`src/rtl/sim_video_sink.sv`:
```
// rtl/sim_video_sink.sv - video stream sink that checks a {row,col} test pattern frame; optional SINK_TIMEOUT_EN stall timeout
module sim_video_sink #(
    parameter int          WIDTH      = 16,
    parameter int          HEIGHT     = 10,
    parameter logic [7:0]  READY_MASK = 8'hFF,
    parameter int          TIMEOUT    = 64
) (
    input  logic        clk,
    input  logic        rstn,
    input  logic        start,
    input  logic [7:0]  vtdata,
    input  logic        vtvalid,
    input  logic        vtlast,
    output logic        vtready,
    output logic        busy,
    output logic        done,
    output logic        frame_ok,
    output logic [15:0] data_err,
    output logic [15:0] last_err,
    output logic        timeout
);

    typedef enum logic [1:0] {
        S_IDLE = 2'd0,
        S_RECV = 2'd1,
        S_DONE = 2'd2
    } state_t;

    localparam logic [9:0] EX_LAST = 10'(WIDTH - 1);
    localparam logic [9:0] EY_LAST = 10'(HEIGHT - 1);

    state_t      state_q,    state_d;
    logic [7:0]  mask_q,     mask_d;
    logic        vtready_q,  vtready_d;
    logic        busy_q,     busy_d;
    logic        done_q,     done_d;
    logic        frame_ok_q, frame_ok_d;
    logic [15:0] data_err_q, data_err_d;
    logic [15:0] last_err_q, last_err_d;
    logic [9:0]  ex_q,       ex_d;
    logic [9:0]  ey_q,       ey_d;
`ifdef SINK_TIMEOUT_EN
    logic        timeout_q,  timeout_d;
    logic [15:0] stall_q,    stall_d;
`endif

    logic       accept;
    logic       exp_last;
    logic [7:0] exp_data;
    logic       end_frame;

    // Error counters stick at all-ones instead of wrapping back to a clean-looking value.
    function automatic logic [15:0] sat_inc(input logic [15:0] v);
        return (v == 16'hFFFF) ? v : v + 16'd1;
    endfunction

    // Next-state logic: handshake acceptance, pattern checking, position tracking and frame end.
    always_comb begin
        state_d    = state_q;
        mask_d     = mask_q;
        vtready_d  = vtready_q;
        busy_d     = busy_q;
        done_d     = 1'b0;
        frame_ok_d = frame_ok_q;
        data_err_d = data_err_q;
        last_err_d = last_err_q;
        ex_d       = ex_q;
        ey_d       = ey_q;
`ifdef SINK_TIMEOUT_EN
        timeout_d  = timeout_q;
        stall_d    = stall_q;
`endif
        end_frame  = 1'b0;
        accept     = (state_q == S_RECV) && vtvalid && vtready_q;
        exp_last   = (ey_q == EY_LAST) && (ex_q == EX_LAST);
        exp_data   = {ey_q[3:0], ex_q[3:0]};

        case (state_q)
            S_IDLE: begin
                vtready_d = 1'b0;
                busy_d    = 1'b0;
                if (start) begin
                    data_err_d = 16'd0;
                    last_err_d = 16'd0;
                    ex_d       = 10'd0;
                    ey_d       = 10'd0;
                    mask_d     = READY_MASK;
                    vtready_d  = READY_MASK[0];
                    busy_d     = 1'b1;
                    state_d    = S_RECV;
`ifdef SINK_TIMEOUT_EN
                    timeout_d  = 1'b0;
                    stall_d    = 16'd0;
`endif
                end
            end
            S_RECV: begin
                // vtready always mirrors bit 0 of the rotating mask.
                mask_d    = {mask_q[0], mask_q[7:1]};
                vtready_d = mask_d[0];
                if (accept) begin
                    if (vtdata != exp_data) begin
                        data_err_d = sat_inc(data_err_q);
                    end
                    if (vtlast != exp_last) begin
                        last_err_d = sat_inc(last_err_q);
                    end
                    if (ex_q == EX_LAST) begin
                        ex_d = 10'd0;
                        ey_d = ey_q + 10'd1;
                    end else begin
                        ex_d = ex_q + 10'd1;
                    end
                    // The frame ends on the expected last position, whatever vtlast said.
                    if (exp_last) begin
                        end_frame = 1'b1;
                    end
                end
`ifdef SINK_TIMEOUT_EN
                stall_d = accept ? 16'd0 : stall_q + 16'd1;
                if (!accept && (stall_d == 16'(TIMEOUT))) begin
                    timeout_d = 1'b1;
                    end_frame = 1'b1;
                end
`endif
                if (end_frame) begin
                    state_d   = S_DONE;
                    vtready_d = 1'b0;
                    busy_d    = 1'b0;
                    done_d    = 1'b1;
`ifdef SINK_TIMEOUT_EN
                    frame_ok_d = (data_err_d == 16'd0) && (last_err_d == 16'd0) && !timeout_d;
`else
                    frame_ok_d = (data_err_d == 16'd0) && (last_err_d == 16'd0);
`endif
                end
            end
            S_DONE: begin
                vtready_d = 1'b0;
                busy_d    = 1'b0;
                state_d   = S_IDLE;
            end
            default: begin
                vtready_d = 1'b0;
                busy_d    = 1'b0;
                state_d   = S_IDLE;
            end
        endcase
    end

    // State and output registers; reset abandons any frame in flight.
    always_ff @(posedge clk or negedge rstn) begin
        if (!rstn) begin
            state_q    <= S_IDLE;
            mask_q     <= READY_MASK;
            vtready_q  <= 1'b0;
            busy_q     <= 1'b0;
            done_q     <= 1'b0;
            frame_ok_q <= 1'b0;
            data_err_q <= 16'd0;
            last_err_q <= 16'd0;
            ex_q       <= 10'd0;
            ey_q       <= 10'd0;
`ifdef SINK_TIMEOUT_EN
            timeout_q  <= 1'b0;
            stall_q    <= 16'd0;
`endif
        end else begin
            state_q    <= state_d;
            mask_q     <= mask_d;
            vtready_q  <= vtready_d;
            busy_q     <= busy_d;
            done_q     <= done_d;
            frame_ok_q <= frame_ok_d;
            data_err_q <= data_err_d;
            last_err_q <= last_err_d;
            ex_q       <= ex_d;
            ey_q       <= ey_d;
`ifdef SINK_TIMEOUT_EN
            timeout_q  <= timeout_d;
            stall_q    <= stall_d;
`endif
        end
    end

    assign vtready  = vtready_q;
    assign busy     = busy_q;
    assign done     = done_q;
    assign frame_ok = frame_ok_q;
    assign data_err = data_err_q;
    assign last_err = last_err_q;
`ifdef SINK_TIMEOUT_EN
    assign timeout  = timeout_q;
`else
    assign timeout  = 1'b0;
`endif

endmodule

```
`config.mk`:
```
export PLATFORM = ihp-sg13g2
export DESIGN_NAME = sim_video_sink
export DESIGN_NICKNAME = d
export VERILOG_FILES = /design/src/rtl/sim_video_sink.sv
export SDC_FILE = /design/constraint.sdc
export NUM_CORES = 1
export LEC_CHECK = 0
export BUFFER_PORTS_ARGS = -buffer_cell sg13g2_buf_2
export CORE_ASPECT_RATIO = 0.8
export CORE_UTILIZATION = 50
export DETAILED_ROUTE_END_ITERATION = 7
export PLACE_DENSITY = 0.83
export REMOVE_ABC_BUFFERS = 1
export SLEW_MARGIN = 20
export SYNTH_ARGS = -nofsm -noshare
export SYNTH_HDL_FRONTEND = slang
export SYNTH_SLANG_ARGS = --single-unit
```
`constraint.sdc`:
```
create_clock -name clk -period 2.1 [get_ports clk]
set_input_delay 0.315 -clock clk [delete_from_list [all_inputs] [get_ports clk]]
set_output_delay 0.315 -clock clk [all_outputs]
set_load 0.01 [all_outputs]
```
After elaboration in Yosys (flattened, before gate mapping) --
Index checks and enable logic that the tools add are counted.
Word-level totals: register bits after elaboration 66, bits in latches 0, memory bits (writable) 0, memory bits (read-only) 0, bits of input ports 13, logic and storage cells 71, memories kept 0
Cells by class: add/sub/neg operators 4, $mul 0, div/mod/pow operators 0, $lt $le $gt $ge 0, equal/unequal tests 11, shifts and indexed selects 0, multiplexer cells 33, bitwise logic cells 0, reduce and logical (&&, ||, !) cells 13
Operator list (count):
- two-way mux 16 bit | 9
- case mux 16 bit (2 select lines) | 2
- two-way mux 10 bit | 5
- case mux 10 bit (2 select lines) | 2
- adder 16 x 1 -> 16 bit (second input constant) | 2
- == test 16 bit (second input constant) | 2
- zero test 16 bit | 2
- adder 10 x 1 -> 10 bit (second input constant) | 2
- == test 10 x 4 -> 1 bit (second input constant) | 2
- case mux 8 bit (2 select lines) | 1
- two-way mux 1 bit | 8
- two-way mux 8 bit | 1
- inequality test 8 bit | 1
- AND reduction 2 bit | 3
- logical AND 1 bit | 4
- two-way mux 2 bit | 2
- inequality test 2 x 1 -> 1 bit (second input constant) | 2
- inequality test 2 bit (second input constant) | 2
- case mux 1 bit (2 select lines) | 2
- case mux 2 bit (2 select lines) | 1
- AND reduction 4 bit | 1
- AND reduction 3 bit | 1
- == test 2 x 1 -> 1 bit (second input constant) | 1
- zero test 2 bit | 1
- 2 further kinds | 2

Depth between registers and ports, before layout --
Gate-level depths: netlist of run 1.
word-level depth 8, mapped depth 11, mapped depth without buffers 8

Least setup slack after synthesis of run 1 --
No wires, ideal clock.
kind register to register, start point register ex_q[0], end point register ey_q[8], setup time 122 ps, arrival time 1624 ps, data required time 1978 ps, slack 354 ps, stages on the path, launching flop included 10, buffers on the path 1, clock period less this slack 1746 ps, cells stage by stage dfrbpq_1 -> nand4_1 -> or4_1 -> buf_4 -> a221oi_1 -> and3_2 -> and4_2 -> nand4_1 -> xor2_1 -> nor2_1
Between the ends: word-level cells in the longest chain between the ends 3
RTL lines:
- start, declared | line 40 | logic [9:0] ex_q, ex_d;
- start signal, assigned | line 162 | ex_q <= 10'd0;
- start signal, assigned | line 177 | ex_q <= ex_d;
- == test 10 x 4 -> 1 bit | line 108 | if (ex_q == EX_LAST) begin
- inequality test 2 x 1 -> 1 bit (no source line)
- AND reduction 4 bit (no source line)
- end signal, assigned | line 178 | ey_q <= ey_d;
- end, declared | line 41 | logic [9:0] ey_q, ey_d;
Every way passes these cells. A chain may end at the register's enable or synchronous reset.

Final worst setup path of run 1 --
Ends and elaborated chain as after synthesis.

==> results of run 1 <==
-- cells by family after synthesis --
family,synth area share
other,0.001116
AOI/OAI and AO/OA,0.1107
xor gates and xnor gates,0.06699
buffers and inverters,0.04159
DFF,0.4974
and+or+nand+nor,0.2596
muxes,0.02261
-- state kept, by name (all words and copies together), names as in the netlist --
name,count
vtready,1
last_err,16
busy,1
done,1
data_err,16
frame_ok,1
mask_q,8
state_q,2
ey_q,10
ex_q,10
-- Yosys cell counts --
library cell / number
nor4_1: 6
nand3_1: 25
nor3_1: 20
and2_1: 11
dfrbpq_1: 66
xor2_1: 23
a21oi_1: 27
a221oi_1: 2
xnor2_1: 7
mux2_2: 1
nand4_1: 16
a21oi_2: 1
and3_2: 1
or2_1: 5
mux2_1: 7
and4_2: 1
nor2b_1: 7
tielo: 1
o21ai_1: 21
a21o_1: 7
nor2_1: 36
a22oi_1: 14
and4_1: 7
buf_1: 13
and3_1: 9
nand2_1: 25
buf_2: 1
or4_1: 4
nand3b_1: 1
nand2b_1: 8
inv_1: 28
buf_4: 1
-- final cells by class --
cell class / count / share of cell area
Multi-Input combinational cell: 292 / 0.3980
Inverter: 28 / 0.02029
Sequential cell: 66 / 0.4303
Timing Repair Buffer: 79 / 0.08814
Clock inverter: 14 / 0.01014
Clock buffer: 17 / 0.05216
Tie cell: 1 / 0.0009660
-- power by group through the flow --
stage / sequential, mW / clock (mW) / combinational, mW
after floorplan: 2.09 / 0 / 0.274
after global placement: 2.09 / 0 / 0.456
after detailed placement: 2.10 / 0 / 0.473
after CTS: 2.08 / 0.971 / 0.478
after global routing: 2.11 / 1.03 / 0.528
final: 2.08 / 0.958 / 0.479
-- how the worst min path moves through the flow --
stage	from	endpoint	slack, ns	depth (start not counted)
finish	rstn	mask_q[7]$_DFFE_PN1P_	0.23	1
CTS	rstn	mask_q[4]$_DFFE_PN1P_	0.23	1
detailed placement	busy$_DFFE_PN0P_	busy$_DFFE_PN0P_	0.28	2
global route	rstn	mask_q[4]$_DFFE_PN1P_	0.23	1
global placement	busy$_DFFE_PN0P_	busy$_DFFE_PN0P_	0.28	2
floorplan	mask_q[1]$_DFFE_PN1P_	vtready$_DFF_PN0_	0.26	1
-- critical path, delay by kind of cell, from the launching register on --
family / cells / cell delay (ns)
AND/OR/NAND/NOR: 6 / 1.21
flip-flops: 1 / 0.26
AO/OA/AOI/OAI: 1 / 0.22
XOR/XNOR: 1 / 0.15
-- through the flow --
stage	total power, mW	instances
final	3.521	497
after detailed placement	2.568	464
after global routing	3.672	497
after floorplan	2.361	387
after global placement	2.545	464
after CTS	3.531	495
-- routing by layer --
layer / track usage / share of wire
Metal5: 0 / 0
Metal4: 0.001402 / 0.035
Metal3: 0.1320 / 0.46
Metal2: 0.1895 / 0.51
==> results.toml, run 1 <==
[outcome]
outcome = "complete, but fails checks"
failed_checks = "fanout limit"

[power]
clkPwrFrac = 0.272
switchingPower_mw = 0.7589
p_per_area_nw_per_um2 = 468.7
switching_share = 0.2155
peakVddDrop_mv = 4.455
pwr-share-seq = 0.592
pwr-share-comb = 0.136
power.leakage_nw = 351.4
internal_power_mw = 2.762

[route]
wirelength_um = 12580
metal4WireLength_um = 441
dr.pass1.iters = 4
metal2_length_um = 6353
vias = 3238
avgViaCountPerCell = 6.515
drt_iter0_drc = 287
drc = 0
detail_route.wl_per_cell_um = 25.31
drtAntennaViolNets = 0
wl_metal3_um = 5785

[setup_path]
end_kind = "register"
cp_cell_sequence = "nand4_1 -> or4_1 -> a221oi_1 -> and3_2 -> and4_2 -> nand4_1 -> xor2_1 -> nor2_1"
crit_start = "ex_q[0]$_DFFE_PN0P_"
cp_max_fo = 7
cpMostUsedCell = "nand4_1"
timing.rr.end = "ey_q[8]$_DFFE_PN0P_"
r2r_cells = 8
worstPathRequired_ns = 2.31
slowest_delay_ns = 0.31
crit_path_end = "ey_q[8]$_DFFE_PN0P_"
reg2reg_setup_slack_ns = 0.15
path_class = "register to register"
crit_arrival_ns = 2.16
rr_startpoint = "ex_q[0]$_DFFE_PN0P_"
start_kind = "register"
slowest_stage = "or4_1"

[cells_and_area]
fill_cells = 661
drive_gt1_frac = 0.1408
fin_util = 0.6010
synthToLayoutAreaGrowth_pct = 15.57
layout_commonest_cell = "dfrbpq_1"
antenna_cells = 0
multi_input_area_um2 = 2990
finalInstanceArea_um2 = 7513
nets = 498
mostFrequentLayoutCells = "dfrbpq_1 (66), buf_2 (49), inv_1 (42), nor2_1 (36), buf_1 (30)"
regArea_um2 = 3233

[timing]
rsz0062_at_grt = "no"
drv_fanout = 1
fin_crit_ns = 1.954
tightest_slew_ns = 0.4204
fin_skew_ns = 0.008604
finalCritPeriodShare = 0.9307
max_slew_margin = 0.8323
drv_slew = 0
finalHoldViolCount = 0
setup_tns_ns = 0
max_freq_mhz = 511.6
whs_ns = 0.2331
timing.final.ws_setup_ns = 0.1455
setup-violations-final = 0

[place]
post-place-ws_ns = 0.1841
place_hpwl_um = 9698
post_dp_cell_area_um2 = 7029
portBuffers = 48
gp_congestion = 0.4970

[clocking]
cts_tree = "built"
clk_pin_slew_worst_paths_ns = 0.03
cts_buffers = 17
ctsHoldBuffers = 0
htreeDepth = 4
clk_latency_ns = 0.33
cts_setup_buffers = 0
clkSinkCount = 66
clockRootBuffer = "buf_4"
cts_buffer_depth = 2
ctsResizeCount = 0

[synth]
synth_area_um2 = 6501
synth_cell_types = 32
synthCells = 402
avgSynthCellArea_um2 = 16.17
yosysSeqAreaShare = 0.4974
synthTopCellsByArea = "dfrbpq_1 (50%), xor2_1 (5.1%), nor2_1 (4.0%)"
ys_warn_count = 1
synth-seq-cells = 66
synth_top_area_share = 0.4974
yosys.area.top_type = "dfrbpq_1"

[die]
core_um2 = 12500
io_pins = 50
num_rows = 26
start_util = 0.5200
die_y_um = 137.0
die_area_um2 = 22260
tap-cell-count = 0
fp.dieW_um = 162.5

[flow_run]
cap_violations = 0

[global_routing]
grt_pass1_vias = 3305
antenna_found_initial = 0
grt_max_degree = 17
grt.total_usage = 0.07939
grt_pass1_wl_um = 20660
grt_overflow = 0

[worst_hold_path]
hold_class = "input port to asynchronous set/reset pin"
No activity file was read; power rests on OpenSTA's default activity.
==> inputs of run 2 (changes only) <==
CORE_ASPECT_RATIO = unset   (was 0.8)
==> run 2 against run 1 <==
The run still ends with fanout limit unresolved. Sequential power about the same. Final cell count fell by 0.20%. Die area is 0.23% lower. Clock power grew 2%. Via count fell by 0.46%. Non-clock buffer count shrank 1. Combinational power about the same. Design area is 0.12% lower. Global-route usage is 0.15 points higher. Total power up 0.43%. Critical endpoint unchanged.
==> results.toml, run 2 (synthesis gave the netlist of run 1 again) <==
[outcome]
outcome = "complete, but fails checks"
failed_checks = "fanout limit"

[die]
core_um2 = 12470
io_pins = 50
fp.dieW_um = 149.0
die_y_um = 149.0
start_util = 0.5213
tap-cell-count = 0
die_area_um2 = 22210
num_rows = 29

[timing]
whs_ns = 0.2042
fin_crit_ns = 1.900
max_freq_mhz = 526.4
finalHoldViolCount = 0
rsz0062_at_grt = "no"
finalCritPeriodShare = 0.9046
setup-violations-final = 0
max_slew_margin = 0.8748
drv_fanout = 1
setup_tns_ns = 0
fin_skew_ns = 0.005960
timing.final.ws_setup_ns = 0.2004
drv_slew = 0
tightest_slew_ns = 0.3139

[setup_path]
crit_arrival_ns = 2.11
cp_max_fo = 7
crit_start = "ex_q[0]$_DFFE_PN0P_"
path_class = "register to register"
crit_path_end = "ey_q[8]$_DFFE_PN0P_"
end_kind = "register"
r2r_cells = 8
rr_startpoint = "ex_q[0]$_DFFE_PN0P_"
start_kind = "register"
worstPathRequired_ns = 2.31
timing.rr.end = "ey_q[8]$_DFFE_PN0P_"
reg2reg_setup_slack_ns = 0.20

[cells_and_area]
layout_commonest_cell = "dfrbpq_1"
mostFrequentLayoutCells = "dfrbpq_1 (66), buf_2 (48), inv_1 (42), nor2_1 (36), buf_1 (30)"
drive_gt1_frac = 0.1391
nets = 497
synthToLayoutAreaGrowth_pct = 15.43
antenna_cells = 0
fin_util = 0.6018

[clocking]
clkSinkCount = 66
clockRootBuffer = "buf_4"
clk_pin_slew_worst_paths_ns = 0.03
ctsHoldBuffers = 0
cts_setup_buffers = 0
cts_buffers = 17
clk_latency_ns = 0.33
cts_buffer_depth = 2
ctsResizeCount = 0
htreeDepth = 4
cts_tree = "built"

[place]
portBuffers = 48
post-place-ws_ns = 0.1663
gp_congestion = 0.4878
place_hpwl_um = 9664

[route]
detail_route.wl_per_cell_um = 25.55
drtAntennaViolNets = 0
wirelength_um = 12670
drt_iter0_drc = 303
dr.pass1.iters = 4
vias = 3223
drc = 0
avgViaCountPerCell = 6.498

[global_routing]
antenna_found_initial = 0
grt_max_degree = 17
grt_pass1_wl_um = 20200
grt.total_usage = 0.08085
grt_overflow = 0
grt_pass1_vias = 3186

[flow_run]
cap_violations = 0

[power]
peakVddDrop_mv = 4.977
p_per_area_nw_per_um2 = 471.3
power.leakage_nw = 349.2

[worst_hold_path]
hold_class = "input port to asynchronous set/reset pin"
-- run 2: metrics by stage --
step	instance area (µm²)	total power, mW	cells
after detailed placement	7036	2.576	465
after CTS	7504	3.548	496
after global routing	7504	3.680	496
after floorplan	6383	2.361	387
after global placement	7036	2.544	465
final	7504	3.537	496
-- run 2: final cells by class --
type | count | area, µm²
Clock buffer | 17 | 391.9
Clock inverter | 14 | 76.20
Fill cell | 669 | 4966
Inverter | 28 | 152.4
Multi-Input combinational cell | 292 | 2990
Sequential cell | 66 | 3233
Tie cell | 1 | 7.258
Timing Repair Buffer | 78 | 653.2
-- run 2: how the worst min path moves through the flow --
stage,end,slack (ns),cells past startpoint
after floorplan,vtready$_DFF_PN0_,0.26,1
after global placement,vtready$_DFF_PN0_,0.28,1
after detailed placement,vtready$_DFF_PN0_,0.28,1
after CTS,state_q[0]$_DFFE_PN0P_,0.20,1
after global routing,state_q[0]$_DFFE_PN0P_,0.19,1
final,state_q[0]$_DFFE_PN0P_,0.20,1
-- run 2: layer usage --
layer   vias up  track usage  wire, µm
Metal5        -            0        20
Metal4        2     0.001242       546
Metal3       97       0.1215      5476
Metal2     1486       0.2107      6630
Metal1     1638            -         -
-- run 2: worst max-delay path, stage by stage (launching register included) --
cell      delay [ns]
dfrbpq_1        0.25
nand4_1         0.20
or4_1           0.30
a221oi_1        0.24
and3_2          0.22
and4_2          0.24
nand4_1         0.14
xor2_1          0.13
nor2_1          0.06
-- run 2: where the power goes --
group | switching [mW] | internal [mW]
registers | 0.157 | 1.93
clock network | 0.380 | 0.594
logic | 0.238 | 0.238
total | 0.775 | 2.76
==> inputs of run 3 (changes only) <==
clock period = 2.4 ns   (was 2.1 ns; I/O delays follow)
==> run 3 against run 2 <==
The flow still finishes with violations (fanout limit). Die area did not move. Worst setup slack improved by 0.18 ns. Largest cell class unchanged. Design area fell by 0.65%. Combinational power fell by 14%. Critical path type unchanged. Routed wire length fell by 3.8%.
==> results.toml, run 3 (synthesis gave the netlist of run 1 again) <==
[clocking]
ctsHoldBuffers = 0
clk_pin_slew_worst_paths_ns = 0.03
ctsResizeCount = 0
cts_setup_buffers = 0
htreeDepth = 4
clockRootBuffer = "buf_4"
cts_buffer_depth = 2
clkSinkCount = 66
clk_latency_ns = 0.33
cts_tree = "built"
cts_buffers = 17

[power]
pwr-share-seq = 0.594
switching_share = 0.2136
p_per_area_nw_per_um2 = 412.0
pwr-share-comb = 0.134
switchingPower_mw = 0.6560
power.leakage_nw = 348.1
internal_power_mw = 2.415
clkPwrFrac = 0.273
peakVddDrop_mv = 4.996

[cells_and_area]
nets = 490
fill_cells = 687
synthToLayoutAreaGrowth_pct = 14.68
fin_util = 0.5978
mostFrequentLayoutCells = "dfrbpq_1 (66), buf_2 (49), inv_1 (42), nor2_1 (36), a21oi_1 (27)"
layout_commonest_cell = "dfrbpq_1"
antenna_cells = 0
drive_gt1_frac = 0.1431

[route]
vias = 3154
wirelength_um = 12190
detail_route.wl_per_cell_um = 24.94
metal2_length_um = 6347
drc = 0
drtAntennaViolNets = 0
wl_metal3_um = 5286
drt_iter0_drc = 158
avgViaCountPerCell = 6.450
metal4WireLength_um = 561
dr.pass1.iters = 4

[timing]
whs_ns = 0.2644
fin_skew_ns = 0.009371
fin_crit_ns = 2.019
finalCritPeriodShare = 0.8411
max_freq_mhz = 495.4
setup-violations-final = 0
finalHoldViolCount = 0
drv_fanout = 1
setup_tns_ns = 0
tightest_slew_ns = 0.3603
max_slew_margin = 0.8563
drv_slew = 0
rsz0062_at_grt = "no"

[die]
die_area_um2 = 22210
core_um2 = 12470
fp.dieW_um = 149.0
start_util = 0.5213
io_pins = 50
num_rows = 29
die_y_um = 149.0
tap-cell-count = 0

[place]
place_hpwl_um = 9472
portBuffers = 48
gp_congestion = 0.4879

[global_routing]
grt_pass1_vias = 3213
grt.total_usage = 0.07826
grt_max_degree = 17
grt_pass1_wl_um = 19990
antenna_found_initial = 0
grt_overflow = 0

[setup_path]
r2r_cells = 8
timing.rr.end = "ey_q[8]$_DFFE_PN0P_"
reg2reg_setup_slack_ns = 0.38
crit_arrival_ns = 2.23
worstPathRequired_ns = 2.61
start_kind = "register"
cp_max_fo = 7
rr_startpoint = "ex_q[0]$_DFFE_PN0P_"
end_kind = "register"
path_class = "register to register"

[outcome]
outcome = "complete, but fails checks"
failed_checks = "fanout limit"

[flow_run]
cap_violations = 0

[worst_hold_path]
hold_class = "input port to asynchronous set/reset pin"
## run 3: cell count changes in the layout (fill, tap and decap cells not counted), sizes merged
| cell | before | now |
|---|---|---|
| buf | 95 | 88 |
## run 3: how the worst max path moves through the flow
stage,start,endpoint,slack (ns),cells past startpoint
floorplan,state_q[1]$_DFFE_PN0P_,frame_ok$_DFFE_PN0P_,0.61,8
global placement,vtvalid,frame_ok$_DFFE_PN0P_,0.43,9
detailed placement,vtvalid,frame_ok$_DFFE_PN0P_,0.39,9
CTS,ex_q[0]$_DFFE_PN0P_,ey_q[8]$_DFFE_PN0P_,0.38,8
global route,ex_q[0]$_DFFE_PN0P_,ey_q[8]$_DFFE_PN0P_,0.23,8
finish,ex_q[0]$_DFFE_PN0P_,ey_q[8]$_DFFE_PN0P_,0.38,8
## run 3: metal layers
| metal | part of all wire | track usage | vias up |
|---|---|---|---|
| Metal1 | - | - | 1625 |
| Metal2 | 0.52 | 0.2026 | 1435 |
| Metal3 | 0.43 | 0.1190 | 94 |
| Metal4 | 0.046 | 0.0008280 | 0 |
| Metal5 | 0 | 0 | - |
## run 3: power groups by stage
stage	clock, mW	combinational (mW)	sequential (mW)
3_5_place_dp	0	0.415	1.83
5_1_grt	0.902	0.458	1.84
6_report	0.838	0.410	1.82
2_1_floorplan	0	0.240	1.83
4_1_cts	0.848	0.414	1.82
3_3_place_gp	0	0.399	1.83
## run 3: worst max-delay path: stages, from the launching register on
cell	delay, ns
dfrbpq_1	0.24
nand4_1	0.18
or4_1	0.31
a221oi_1	0.35
and3_2	0.25
and4_2	0.24
nand4_1	0.15
xor2_1	0.12
nor2_1	0.05
## run 3: per-stage QoR
stage          setup slack (ns)  instances  area (µm²)  power [mW]
2_1_floorplan            0.6092        387        6383       2.066
3_3_place_gp             0.4347        458        6987       2.227
3_5_place_dp             0.3892        458        6987       2.250
4_1_cts                  0.3771        489        7455       3.083
5_1_grt                  0.2339        489        7455       3.203
6_report                 0.3815        489        7455       3.072
## run 3: area by class of cell
class	instances	area (µm²)	area share
clock buffers	17	391.9	0.05257
inverters	28	152.4	0.02044
flip-flops and latches	66	3233	0.4337
multi-input cells	292	2990	0.4011
repair buffers	71	604.2	0.08104
clock inverters	14	76.20	0.01022
tie cells	1	7.258	0.0009735
